==> src/rtl/request_unit_pipe_pkg.sv <==
// Shared types for the pipelined request unit: FSM state encoding and default widths.
package request_unit_pipe_pkg;

  typedef enum logic [1:0] {
    FETCH = 2'd0,
    DATA  = 2'd1,
    HALT  = 2'd2
  } reqstate_t;

  localparam int WORD_W_DEF = 32;
  localparam int ADDR_W_DEF = 32;

endpackage

==> src/rtl/request_unit_pipe_sat_counter.sv <==
// Saturating up-counter with synchronous clear; used as the data-stall watchdog.
module sat_counter #(
  parameter int WIDTH = 8,
  parameter int MAX   = 200
) (
  input  logic             CLK,
  input  logic             nRST,
  input  logic             clr,
  input  logic             inc,
  output logic [WIDTH-1:0] count,
  output logic             at_max
);

  logic [WIDTH-1:0] count_reg;

  always_ff @(posedge CLK) begin
    if (!nRST) begin
      count_reg <= '0;
    end else if (clr) begin
      count_reg <= '0;
    end else if (inc && (count_reg != WIDTH'(MAX))) begin
      count_reg <= count_reg + WIDTH'(1);
    end
  end

  assign count  = count_reg;
  assign at_max = (count_reg == WIDTH'(MAX));

endmodule

==> src/rtl/request_unit_pipe.sv <==
// Sequences instruction fetch and data-memory requests, holds the data request stable
// until dhit, gates PC advance, halts after draining, and watches for stalled data accesses.
module request_unit_pipe
  import request_unit_pipe_pkg::*;
#(
  parameter int WORD_W   = WORD_W_DEF,
  parameter int ADDR_W   = ADDR_W_DEF,
  parameter int WAIT_W   = 8,
  parameter int MAX_WAIT = 200,
  parameter int CNT_W    = 16
) (
  input  logic              CLK,
  input  logic              nRST,
  input  logic              memread,
  input  logic              memwrite,
  input  logic              halt,
  input  logic              ihit,
  input  logic              dhit,
  input  logic [ADDR_W-1:0] daddr_in,
  input  logic [WORD_W-1:0] dstore_in,
  output logic              iREN,
  output logic              dREN,
  output logic              dWEN,
  output logic [ADDR_W-1:0] daddr,
  output logic [WORD_W-1:0] dstore,
  output logic              pcenable,
  output logic              halted,
  output logic              timeout_err,
  output logic [CNT_W-1:0]  dreq_count
);

  reqstate_t         state_reg, state_next;
  logic [ADDR_W-1:0] daddr_reg;
  logic [WORD_W-1:0] dstore_reg;
  logic              wr_reg;
  logic [CNT_W-1:0]  cnt_reg;
  logic              err_reg;

  logic              issue, done, wait_clr, wait_inc, at_max;
  logic [WAIT_W-1:0] wait_count;

  sat_counter #(
    .WIDTH (WAIT_W),
    .MAX   (MAX_WAIT)
  ) u_wait (
    .CLK    (CLK),
    .nRST   (nRST),
    .clr    (wait_clr),
    .inc    (wait_inc),
    .count  (wait_count),
    .at_max (at_max)
  );

  always_comb begin
    state_next = state_reg;
    iREN       = 1'b0;
    dREN       = 1'b0;
    dWEN       = 1'b0;
    pcenable   = 1'b0;
    halted     = 1'b0;
    issue      = 1'b0;
    done       = 1'b0;
    wait_clr   = 1'b0;
    wait_inc   = 1'b0;
    case (state_reg)
      FETCH: begin
        iREN = 1'b1;
        if (ihit) begin
          // Halt wins over a simultaneous load/store.
          if (halt) begin
            state_next = HALT;
          end else if (memread || memwrite) begin
            issue      = 1'b1;
            wait_clr   = 1'b1;
            state_next = DATA;
          end else begin
            pcenable = 1'b1;
          end
        end
      end
      DATA: begin
        dWEN = wr_reg;
        dREN = ~wr_reg;
        if (dhit) begin
          pcenable   = 1'b1;
          done       = 1'b1;
          state_next = FETCH;
        end else begin
          wait_inc = 1'b1;
        end
      end
      HALT: begin
        halted = 1'b1;
      end
      default: begin
        state_next = FETCH;
      end
    endcase
  end

  always_ff @(posedge CLK) begin
    if (!nRST) begin
      state_reg  <= FETCH;
      daddr_reg  <= '0;
      dstore_reg <= '0;
      wr_reg     <= 1'b0;
      cnt_reg    <= '0;
      err_reg    <= 1'b0;
    end else begin
      state_reg <= state_next;
      if (issue) begin
        daddr_reg  <= daddr_in;
        dstore_reg <= dstore_in;
        wr_reg     <= memwrite;
      end
      if (done) begin
        cnt_reg <= cnt_reg + CNT_W'(1);
      end
      err_reg <= err_reg | at_max;
    end
  end

  // at_max is OR'd in so the flag is visible in the very cycle the stall limit is reached.
  assign timeout_err = err_reg | at_max;
  assign daddr       = daddr_reg;
  assign dstore      = dstore_reg;
  assign dreq_count  = cnt_reg;

endmodule

==> config.mk <==
export PLATFORM = asap7
export DESIGN_NAME = request_unit_pipe
export DESIGN_NICKNAME = d
export VERILOG_FILES = /design/src/rtl/request_unit_pipe_pkg.sv /design/src/rtl/request_unit_pipe_sat_counter.sv /design/src/rtl/request_unit_pipe.sv
export SDC_FILE = /design/constraint.sdc
export NUM_CORES = 1
export LEC_CHECK = 0
export BUFFER_PORTS_ARGS = -buffer_cell BUFx2_ASAP7_75t_R
export CAP_MARGIN = 10
export CORE_ASPECT_RATIO = 0.7
export CORE_MARGIN = 2
export CORE_UTILIZATION = 54
export CORNER = WC
export CTS_BUF_LIST = BUFx4_ASAP7_75t_R BUFx8_ASAP7_75t_R
export DETAILED_ROUTE_END_ITERATION = 8
export PLACE_DENSITY = 0.84
export SYNTH_ARGS = -nofsm -noshare
export SYNTH_HDL_FRONTEND = slang
export SYNTH_HIERARCHICAL = 1
export SYNTH_MINIMUM_KEEP_SIZE = 0
export SYNTH_SLANG_ARGS = --single-unit
==> constraint.sdc <==
# times in ps, capacitances in fF
create_clock -name CLK -period 636 [get_ports CLK]
set_clock_uncertainty 20 [all_clocks]
set_input_delay 127.2 -clock CLK [delete_from_list [all_inputs] [get_ports CLK]]
set_output_delay 127.2 -clock CLK [all_outputs]
set_load 1 [all_outputs]
Word-level counts from Yosys, hierarchy flattened

Index checks and enable logic that the tools add are counted.

Bits in registers: 92
Bits in latches: 0
RAM bits: 0
Bits in read-only memories: 0
Input port bits: 71
Output and inout bits: 86
Logic and storage cells: 46
Memories: 0

Add/subtract/negate cells: 2
Multipliers: 0
Divide/modulo/power cells: 0
$lt $le $gt $ge: 0
Equal/unequal tests: 7
Shift-type cells: 0
Multiplexer cells: 21
Bitwise operators: 4
Reduce and logical (&&, ||, !) cells: 5

Operator list:

| cell                    | number |
|---|---|
| $add A16 B1 Y16 const B | 1 |
| $mux W1                 | 15 |
| $add A8 B1 Y8 const B   | 1 |
| $eq A8 B8 Y1 const B    | 1 |
| $mux W2                 | 4 |
| $ne A8 B8 Y1 const B    | 1 |
| $pmux W2 S3             | 1 |
| $ne A2 B2 Y1 const B    | 2 |
| $reduce_and A4 Y1       | 1 |
| $ne A3 B3 Y1 const B    | 1 |
| $not A1 Y1              | 3 |
| $eq A2 B1 Y1 const B    | 1 |
| $eq A2 B2 Y1 const B    | 1 |
| $logic_not A2 Y1        | 1 |
| $pmux W1 S2             | 1 |
| $reduce_or A2 Y1        | 1 |
| $logic_and A1 B1 Y1     | 1 |
| $logic_or A1 B1 Y1      | 1 |
| $or A1 B1 Y1            | 1 |

Logic depth before layout (Yosys ltp)

Gate-level depths: netlist of the first run.

Depth after elaboration: 6
Gate-level depth with buffers: 9
Gate-level depth less buffers: 6

Cells and area by module

Netlist of the first run, hierarchy kept.

Modules (own cells, without submodules):

| module            | instances | cells each | area an instance (µm²) | sequential area each (µm²) |
|---|---|---|---|---|
| request_unit_pipe | 1         | 477        | 58.962                 | 24.494 |
| sat_counter       | 1         | 45         | 5.613                  | 2.333 |

Worst setup path before layout of the first run

Ideal clock, no wire load.

Path type: input port to flip-flop
Start point: input memwrite
End point: register u_wait.count_reg[3] (netlist: u_wait/count[3])
Library setup time: 8.5 ps
Data arrival time: 472.0 ps
Data required time: 607.5 ps
Slack: 135.5 ps
Stages: 9
Path buffers: 3
Cells stage by stage: NOR2x1 -> OR5x1 -> INVx1 -> BUFx3 -> BUFx3 -> INVx1 -> AND2x2 -> OA211x2 -> BUFx2

Longest elaborated chain between the ends: 6

RTL lines:

| what                              | line                                | text |
|---|---|---|
| start: declaration                | request_unit_pipe.sv:15             | `input logic memwrite,` |
| $logic_or A1 B1 Y1                | request_unit_pipe.sv:72             | `end else if (memread \|\| memwrite) begin` |
| $mux W1 (4 in series)             | -                                   |  |
| net issue                         | request_unit_pipe.sv:39             | `logic issue, done, wait_clr, wait_inc, at_max;` |
| $reduce_or A2 Y1 (no source line) | -                                   |  |
| end signal: assignment            | request_unit_pipe_sat_counter.sv:22 | `count_reg <= count_reg + WIDTH'(1);` |
| end: declaration                  | request_unit_pipe_sat_counter.sv:14 | `logic [WIDTH-1:0] count_reg;` |

The timed path passes the listed nets, and every way through them passes these cells.
A chain may end at the register's enable or synchronous reset.

Worst setup path after layout of the first run

Start point: register u_wait.count_reg[3] (netlist: u_wait/count[3])
End point: output timeout_err

Longest elaborated chain between the ends: 2

RTL lines:

| what             | line                                | text |
|---|---|---|
| $eq A8 B8 Y1     | request_unit_pipe_sat_counter.sv:27 | `assign at_max = (count_reg == WIDTH'(MAX));` |
| net at_max       | request_unit_pipe.sv:39             |  |
| $or A1 B1 Y1     | request_unit_pipe.sv:124            | `assign timeout_err = err_reg \| at_max;` |
| end: declaration | request_unit_pipe.sv:28             | `output logic timeout_err,` |

The timed path passes the listed nets, and every way through them passes these cells.

==> results of run 1 <==
metrics by stage:
stage	hold WS, ps	power (W)
final	64.6	0.000254
after global routing	58.1	0.000262
after CTS	60.1	0.000256
after detailed placement	78.6	0.000191
after global placement	75.3	0.000190
after floorplan	68.4	0.000186
final cells by class:
type	instances	area, um^2
flip-flops and latches	92	26.8
well taps	66	1.92
multi-input cells	238	24.5
clock inverters	6	0.496
fillers	610	44.7
inverters	98	4.33
repair buffers	159	11.7
clock buffers	9	0.919
where the power goes:
group | switching (W) | internal [W]
combinational | 0.0000167 | 0.0000215
clock | 0.0000456 | 0.0000236
sequential | 0.00000225 | 0.000143
critical path: cells and delay by family (launching register included):
family | cells | cell delay (ps)
simple gates | 3 | 117
buf+inv | 3 | 69
flops | 1 | 97
worst max-delay path by stage:
stage,start,to,slack (ps),cells past startpoint
after floorplan,memwrite,u_wait/count[3]$_SDFFE_PP0P_,135,9
after global placement,memread,dstore[30]$_SDFFE_PN0P_,129,6
after detailed placement,memread,dstore[26]$_SDFFE_PN0P_,127,6
after CTS,u_wait/count[3]$_SDFFE_PP0P_,timeout_err,107,6
after global routing,u_wait/count[3]$_SDFFE_PP0P_,timeout_err,92,6
final,u_wait/count[3]$_SDFFE_PP0P_,timeout_err,111,6
per-layer routing:
layer  share of wire (%)  global-route usage (%)
M5                   8.5                    4.23
M3                    41                    12.5
M7                     0                       0
M2                    38                    16.4
M4                    13                    3.80
M6                     0                       0
cells in the final DEF (no fill, tap or decap), drive strengths merged, types with 10 or more instances in the layout:
cell	count
AND2	12
OA211	65
INV	104
DFFHQN	92
AO21	10
OR4	10
BUF	168
OR2	66
OR3	12
AND3	22
==> results_dict.tcl, run 1 <==
set metrics [dict create \
    status "finished, final reports clean" \
    cts_made_buffers 9 \
    power_leakage_nw 950 \
    cts-resized-gates 0 \
    cts_max_level 3 \
    io_buffers 156 \
    grt_use_total_pct 7.44 \
    grt_pass1_vias 4181 \
    cts_hold_buf 0 \
    holdCritStartpoint "memread" \
    setup_viol 0 \
    fin_nets 669 \
    clock.fmax_mhz 1900 \
    arrival_ps 378 \
    cts_sinks 92 \
    max_stage_delay_ps 97 \
    syn-cell-area_um2 64.5 \
    rsz0062_at_grt "false" \
    yosysWarnings 33 \
    core-area_um2 115 \
    cts_root_buf "BUFx4" \
    timing.rr.start "state_reg[1]$_SDFFE_PN0P_" \
    finalCriticalPeriod_ps 525 \
    wl_mm 1.40 \
    cp.required_ps 489 \
    max-slew-margin-rel_pct 26.7 \
    power_density_nw_per_um2 3590 \
    cp-end-kind "primary output" \
    die_w_um 17.1 \
    wl_per_cell_um 2.10 \
    path_max_fanout 3 \
    startpoint_type "flop" \
    report.final.slew_viol_count 0 \
    syn_area_per_cell_um2 0.124 \
    place_congestion 0.573 \
    antenna-diode-count 0 \
    m4WireLength_um 176 \
    grt_max_degree 65 \
    cts_tree "done" \
    critical_path_class "flop to primary output" \
    netlist_instances 520 \
    dr_total_vias 4519 \
    routedLengthm2_um 531 \
    drv_cap 0 \
    ir_drop_mv 1.38 \
    placed_cell_area_um2 69.3 \
    grt_pass1_wl_mm 2.15 \
    detailedRoute.firstIterationViolations 160 \
    drive_above_1_share_pct 54.5 \
    holdPathStages 3 \
    hold_path_class "input port to flop" \
    worst_path_most_repeated_cell "INVx1" \
    min_to "wr_reg$_SDFFE_PN0P_" \
    fin_crit_sh_pct 82.6 \
    rows 33 \
    dieArea_um2 224 \
    m3_length_um 572 \
    regToRegEndpoint "dstore[26]$_SDFFE_PN0P_" \
    finalSetupTns_ps 0 \
    initial_utilization_pct 55.8 \
    via_per_inst 6.76 \
    drc_errors 0 \
    pre_cts_ws_ps 127 \
    final_util_pct 61.3 \
    ant_nets 0 \
    crit_chain "INVx1, AND4x1, AND3x1, INVx1, NAND2x1, BUFx2" \
    hold_viol_final 0 \
    die_y_um 13.1 \
    dp_cells 653 \
    clk_latency_ps 94 \
    hpwl_mm 1.08 \
    design_area_um2 70.7 \
    grt_overflow 0 \
    first_pass_iters 4 \
    cts_setup_buffers 0 \
    final_cells 668 \
    pin_count 157 \
    cts.reportedPaths.clkPinSlew_ps 40 \
    syn_to_final_growth_pct 9.70 \
    rr_worst_depth 5 \
    cpMaxStageDelayCell "DFFHQNx1" \
    worst_slack_ps 111 \
    synth_nets 591 \
    worstMarginPinSlew_ps 234 \
    reg2reg_setup_slack_ps 144 \
    clockBufferDepth 2 \
]
Note: power is estimated with default switching activity, not from simulation.
==> inputs of run 2 (changes only) <==
- CORE_UTILIZATION: 54 -> 49
- PLACE_DENSITY: 0.84 -> 0.8
- clock period: 636 -> 480 ps (I/O delays scaled with it)
==> results_dict.tcl, run 2 (synthesis gave the netlist of run 1 again) <==
set metrics [dict create \
    antenna-diode-count 0 \
    place_congestion 0.561 \
    cp-end-kind "primary output" \
    cell_internal_pwr_w 0.000259 \
    cp.required_ps 364 \
    final_cell_mix "BUFx2, INVx1, DFFHQNx1, OR2x2, OA211x2" \
    regToRegEndpoint "daddr[2]$_SDFFE_PN0P_" \
    violations "setup timing" \
    clock.fmax_mhz 2070 \
    max-slew-margin-rel_pct 51.5 \
    clkPwrFrac_pct 30.3 \
    grt_pass1_vias 4311 \
    status "complete, but fails checks" \
    dieArea_um2 241 \
    core-area_um2 125 \
    cts_max_level 3 \
    rsz0062_at_grt "true" \
    ant_nets 0 \
    seqPwrFrac_pct 54.6 \
    clockBufferDepth 2 \
    hold_viol_final 0 \
    sw_frac_of_total_pct 26.4 \
    m3_length_um 582 \
    final_cells 687 \
    drv_cap 0 \
    p_comb_share_pct 15.2 \
    wl_per_cell_um 2.10 \
    m4WireLength_um 177 \
    fillCellCount 628 \
    setup_viol 1 \
    cts_made_buffers 9 \
    die_y_um 13.6 \
    fin_nets 685 \
    ir_drop_mv 1.76 \
    worst_slack_ps -2.26 \
    report.final.slew_viol_count 0 \
    fin_total_pwr_w 0.000353 \
    holdCritStartpoint "memread" \
    dp_cells 662 \
    syn_to_final_growth_pct 13.5 \
    multiInputGateArea_um2 24.8 \
    die_w_um 17.7 \
    design_area_um2 73.2 \
    dr_total_vias 4555 \
    rows 34 \
    initial_utilization_pct 51.6 \
    rr_worst_depth 6 \
    hold_path_class "input port to flop" \
    arrival_ps 366 \
    p_switching_w 0.0000932 \
    grt_max_degree 54 \
    via_per_inst 6.63 \
    seqCellArea_um2 26.8 \
    pin_count 157 \
    reg2reg_setup_slack_ps 38 \
    cts_tree "done" \
    startpoint_type "flop" \
    power_leakage_nw 993 \
    io_buffers 156 \
    first_pass_iters 3 \
    grt_overflow 0 \
    detailedRoute.firstIterationViolations 99 \
    power_density_nw_per_um2 4830 \
    holdPathStages 3 \
    path_max_fanout 2 \
    worstMarginPinSlew_ps 155 \
    final_common_cell "BUFx2" \
    drive_above_1_share_pct 56.2 \
    hpwl_mm 1.10 \
    grt_pass1_wl_mm 2.23 \
    critical_path_class "flop to primary output" \
    cts_root_buf "BUFx4" \
    routedLengthm2_um 568 \
    wl_mm 1.45 \
    clk_latency_ps 96 \
    cts.reportedPaths.clkPinSlew_ps 45 \
    finalCriticalPeriod_ps 482 \
    placed_cell_area_um2 70.0 \
    fin_crit_sh_pct 100 \
    hold_ws_ps 26.5 \
    cts_sinks 92 \
    drc_errors 0 \
    grt_use_total_pct 7.15 \
    min_to "wr_reg$_SDFFE_PN0P_" \
    timing.rr.start "state_reg[1]$_SDFFE_PN0P_" \
    finalSetupTns_ps -2.26 \
    highest_layer "M5" \
]
run 2: how the worst max path moves through the flow:
stage / start / end / cells past startpoint
2_1_floorplan: state_reg[0]$_SDFFE_PN0P_ / u_wait/count[3]$_SDFFE_PP0P_ / 9
3_3_place_gp: memread / dstore[13]$_SDFFE_PN0P_ / 6
4_1_cts: u_wait/count[3]$_SDFFE_PP0P_ / timeout_err / 6
6_report: u_wait/count[3]$_SDFFE_PP0P_ / timeout_err / 6
3_5_place_dp: memread / dstore[27]$_SDFFE_PN0P_ / 6
5_1_grt: u_wait/count[7]$_SDFFE_PP0P_ / timeout_err / 6
run 2: critical path, cell delays in order (launching register included):
cell	delay, ps
DFFHQNx1	92
INVx1	19
AND4x1	53
AND3x1	40
INVx1	15
NAND2x1	20
BUFx3	32
run 2: power groups by stage:
stage	registers (W)	clock network (W)	logic, W
2_1_floorplan	0.000201	0	0.0000455
3_3_place_gp	0.000201	0	0.0000519
3_5_place_dp	0.000201	0	0.0000524
4_1_cts	0.000193	0.000109	0.0000536
5_1_grt	0.000193	0.000115	0.0000567
6_report	0.000193	0.000107	0.0000536
run 2: cell type report:
| class | instances | area share (%) |
|---|---|---|
| clock buffers | 10 | 1.49 |
| clock inverters | 6 | 1.49 |
| inverters | 98 | 5.94 |
| multi-input cells | 238 | 33.9 |
| flip-flops and latches | 92 | 36.6 |
| well taps | 68 | 2.71 |
| repair buffers | 175 | 17.8 |
run 2: timing repair:
item                       in CTS  in global routing
setup endpoints to repair       2                  2
hold buffers                    0                  0
setup buffers                   8                  1
pin swaps                       1                  1
resized for setup               5                  4
run 2: metal layers:
layer,track usage [%],up-vias
M7,0,-
M6,0,0
M5,3.51,0
M4,3.96,95
M3,12.4,319
M2,15.5,2338
M1,-,1803
run 2: metrics by stage:
step	utilization (%)	worst slack, ps
6_report	58.6	-2.26
5_1_grt	58.6	-19.8
4_1_cts	58.3	-4.99
3_5_place_dp	56.0	29.6
3_3_place_gp	56.0	32.8
2_1_floorplan	-	2.65
==> inputs of run 3 (changes only) <==
--- a/config.mk
+++ b/config.mk
@@ -11,7 +11,6 @@
 export CORE_MARGIN = 2
-export CORE_UTILIZATION = 49
+export CORE_UTILIZATION = 48
 export CORNER = WC
-export CTS_BUF_LIST = BUFx4_ASAP7_75t_R BUFx8_ASAP7_75t_R
 export DETAILED_ROUTE_END_ITERATION = 8
-export PLACE_DENSITY = 0.8
+export PLACE_DENSITY = 0.79
 export SYNTH_ARGS = -nofsm -noshare
--- a/constraint.sdc
+++ b/constraint.sdc
@@ -5,2 +5,2 @@
 set_output_delay 96 -clock CLK [all_outputs]
-set_load 1 [all_outputs]
+set_load 10 [all_outputs]
==> results_dict.tcl, run 3 (synthesis gave the netlist of run 1 again) <==
set metrics [dict create \
    max-slew-margin-rel_pct 51.5 \
    rr_worst_depth 7 \
    sw_frac_of_total_pct 28.7 \
    cts_max_level 3 \
    final_cell_mix "BUFx2, INVx1, DFFHQNx1, OR2x2, OA211x2" \
    p_switching_w 0.000122 \
    grt_use_total_pct 6.90 \
    holdPathStages 3 \
    place_congestion 0.548 \
    startpoint_type "flop" \
    cts_sinks 92 \
    grt_pass1_wl_mm 2.21 \
    p_comb_share_pct 20.6 \
    fin_crit_sh_pct 102 \
    ant_nets 0 \
    power_density_nw_per_um2 5690 \
    dr_total_vias 4589 \
    hold_viol_final 0 \
    hold_ws_ps 27.9 \
    grt_overflow 0 \
    io_buffers 156 \
    fillCellCount 630 \
    die_y_um 13.7 \
    setup_viol 1 \
    cts_root_buf "BUFx4" \
    cts_tree "done" \
    cp-end-kind "primary output" \
    core-area_um2 130 \
    min_to "wr_reg$_SDFFE_PN0P_" \
    clk_latency_ps 94 \
    finalCriticalPeriod_ps 492 \
    pin_count 157 \
    worstSetupStartpoint "u_wait/count[3]$_SDFFE_PP0P_" \
    wl_mm 1.44 \
    hold_path_class "input port to flop" \
    final_common_cell "BUFx2" \
    cts_hold_buf 0 \
    die_w_um 17.9 \
    power_leakage_nw 1040 \
    clock.fmax_mhz 2030 \
    final_util_pct 57.2 \
    syn_to_final_growth_pct 15.5 \
    wl_per_cell_um 2.06 \
    path_max_fanout 2 \
    hpwl_mm 1.10 \
    dieArea_um2 245 \
    worst_slack_ps -12.0 \
    antenna-diode-count 0 \
    drc_errors 0 \
    drv_cap 0 \
    violations "setup timing" \
    rows 35 \
    regToRegEndpoint "dstore[25]$_SDFFE_PN0P_" \
    cts.reportedPaths.clkPinSlew_ps 43 \
    rsz0062_at_grt "true" \
    grt_max_degree 45 \
    fin_nets 692 \
    clkPwrFrac_pct 33.9 \
    arrival_ps 376 \
    cts_made_buffers 9 \
    reg2reg_setup_slack_ps 30 \
    worstMarginPinSlew_ps 155 \
    via_per_inst 6.59 \
    critical_path_class "flop to primary output" \
    report.final.slew_viol_count 0 \
    first_pass_iters 3 \
    clockBufferDepth 2 \
    drive_above_1_share_pct 56.7 \
    grt_pass1_vias 4243 \
    cell_internal_pwr_w 0.000301 \
    seqPwrFrac_pct 45.5 \
    ir_drop_mv 2.02 \
    detailedRoute.firstIterationViolations 86 \
    cp.required_ps 364 \
    timing.rr.start "state_reg[1]$_SDFFE_PN0P_" \
    initial_utilization_pct 49.6 \
    holdCritStartpoint "memread" \
    status "complete, but fails checks" \
]
run 3: cell types whose count changed in the layout (fill, tap and decap cells not counted), moves of 2 or more:
cell and change:
BUFx2 +4, BUFx24 +3, BUFx6f +2, INVx6 -2
run 3: cell type report:
cell class | count | area, um^2 | area share [%]
Clock buffer | 13 | 2.30 | 3.09
Clock inverter | 3 | 0.525 | 0.705
Inverter | 98 | 4.34 | 5.83
Multi-Input combinational cell | 238 | 24.7 | 33.1
Sequential cell | 92 | 26.8 | 36.0
Tap cell | 70 | 2.04 | 2.74
Timing Repair Buffer | 182 | 13.8 | 18.5
run 3: routing by layer:
| layer | wire length, um | GRT usage, % | vias to the layer above |
|---|---|---|---|
| M1 | - | - | 1818 |
| M2 | 568 | 15.9 | 2323 |
| M3 | 595 | 11.7 | 351 |
| M4 | 177 | 3.45 | 97 |
| M5 | 95 | 3.06 | 0 |
| M6 | 0 | 0 | 0 |
| M7 | 0 | 0 | - |
run 3: critical path: stages, from the launching register on:
cell      delay, ps
DFFHQNx1         89
INVx1            19
AND4x1           51
AND3x1           40
INVx1            15
NAND2x1          25
BUFx6f           42
run 3: what timing repair did:
item / CTS / global route
endpoints found under the setup margin: 2 / 3
cloned: 0 / 0
pin swaps: 3 / 4
resized for setup: 10 / 4
setup buffers: 10 / 6
run 3: worst max-delay path by stage:
stage,end,slack (ps),cells after the start
2_1_floorplan,u_wait/count[3]$_SDFFE_PP0P_,3,9
5_1_grt,timeout_err,-24,6
4_1_cts,timeout_err,-17,6
3_3_place_gp,dstore[13]$_SDFFE_PN0P_,41,6
3_5_place_dp,dstore[19]$_SDFFE_PN0P_,38,6
6_report,timeout_err,-12,6
run 3: power by group through the flow:
stage               clock network (W)   logic, W  registers [W]
floorplan                           0  0.0000780       0.000201
global placement                    0  0.0000844       0.000201
detailed placement                  0  0.0000850       0.000201
CTS                          0.000146  0.0000867       0.000193
global route                 0.000151  0.0000904       0.000193
finish                       0.000144  0.0000871       0.000193
run 3: through the flow:
step / cells / cell area, um^2 / worst slack (ps) / TNS (ps) / total power [W]
6_report: 696 / 74.5 / -12.0 / -12.0 / 0.000424
5_1_grt: 696 / 74.5 / -24.0 / -30.0 / 0.000434
4_1_cts: 690 / 73.8 / -16.8 / -16.8 / 0.000426
3_5_place_dp: 664 / 70.0 / 38.1 / 0 / 0.000286
3_3_place_gp: 664 / 70.0 / 40.6 / 0 / 0.000285
2_1_floorplan: 520 / 64.5 / 2.65 / 0 / 0.000279
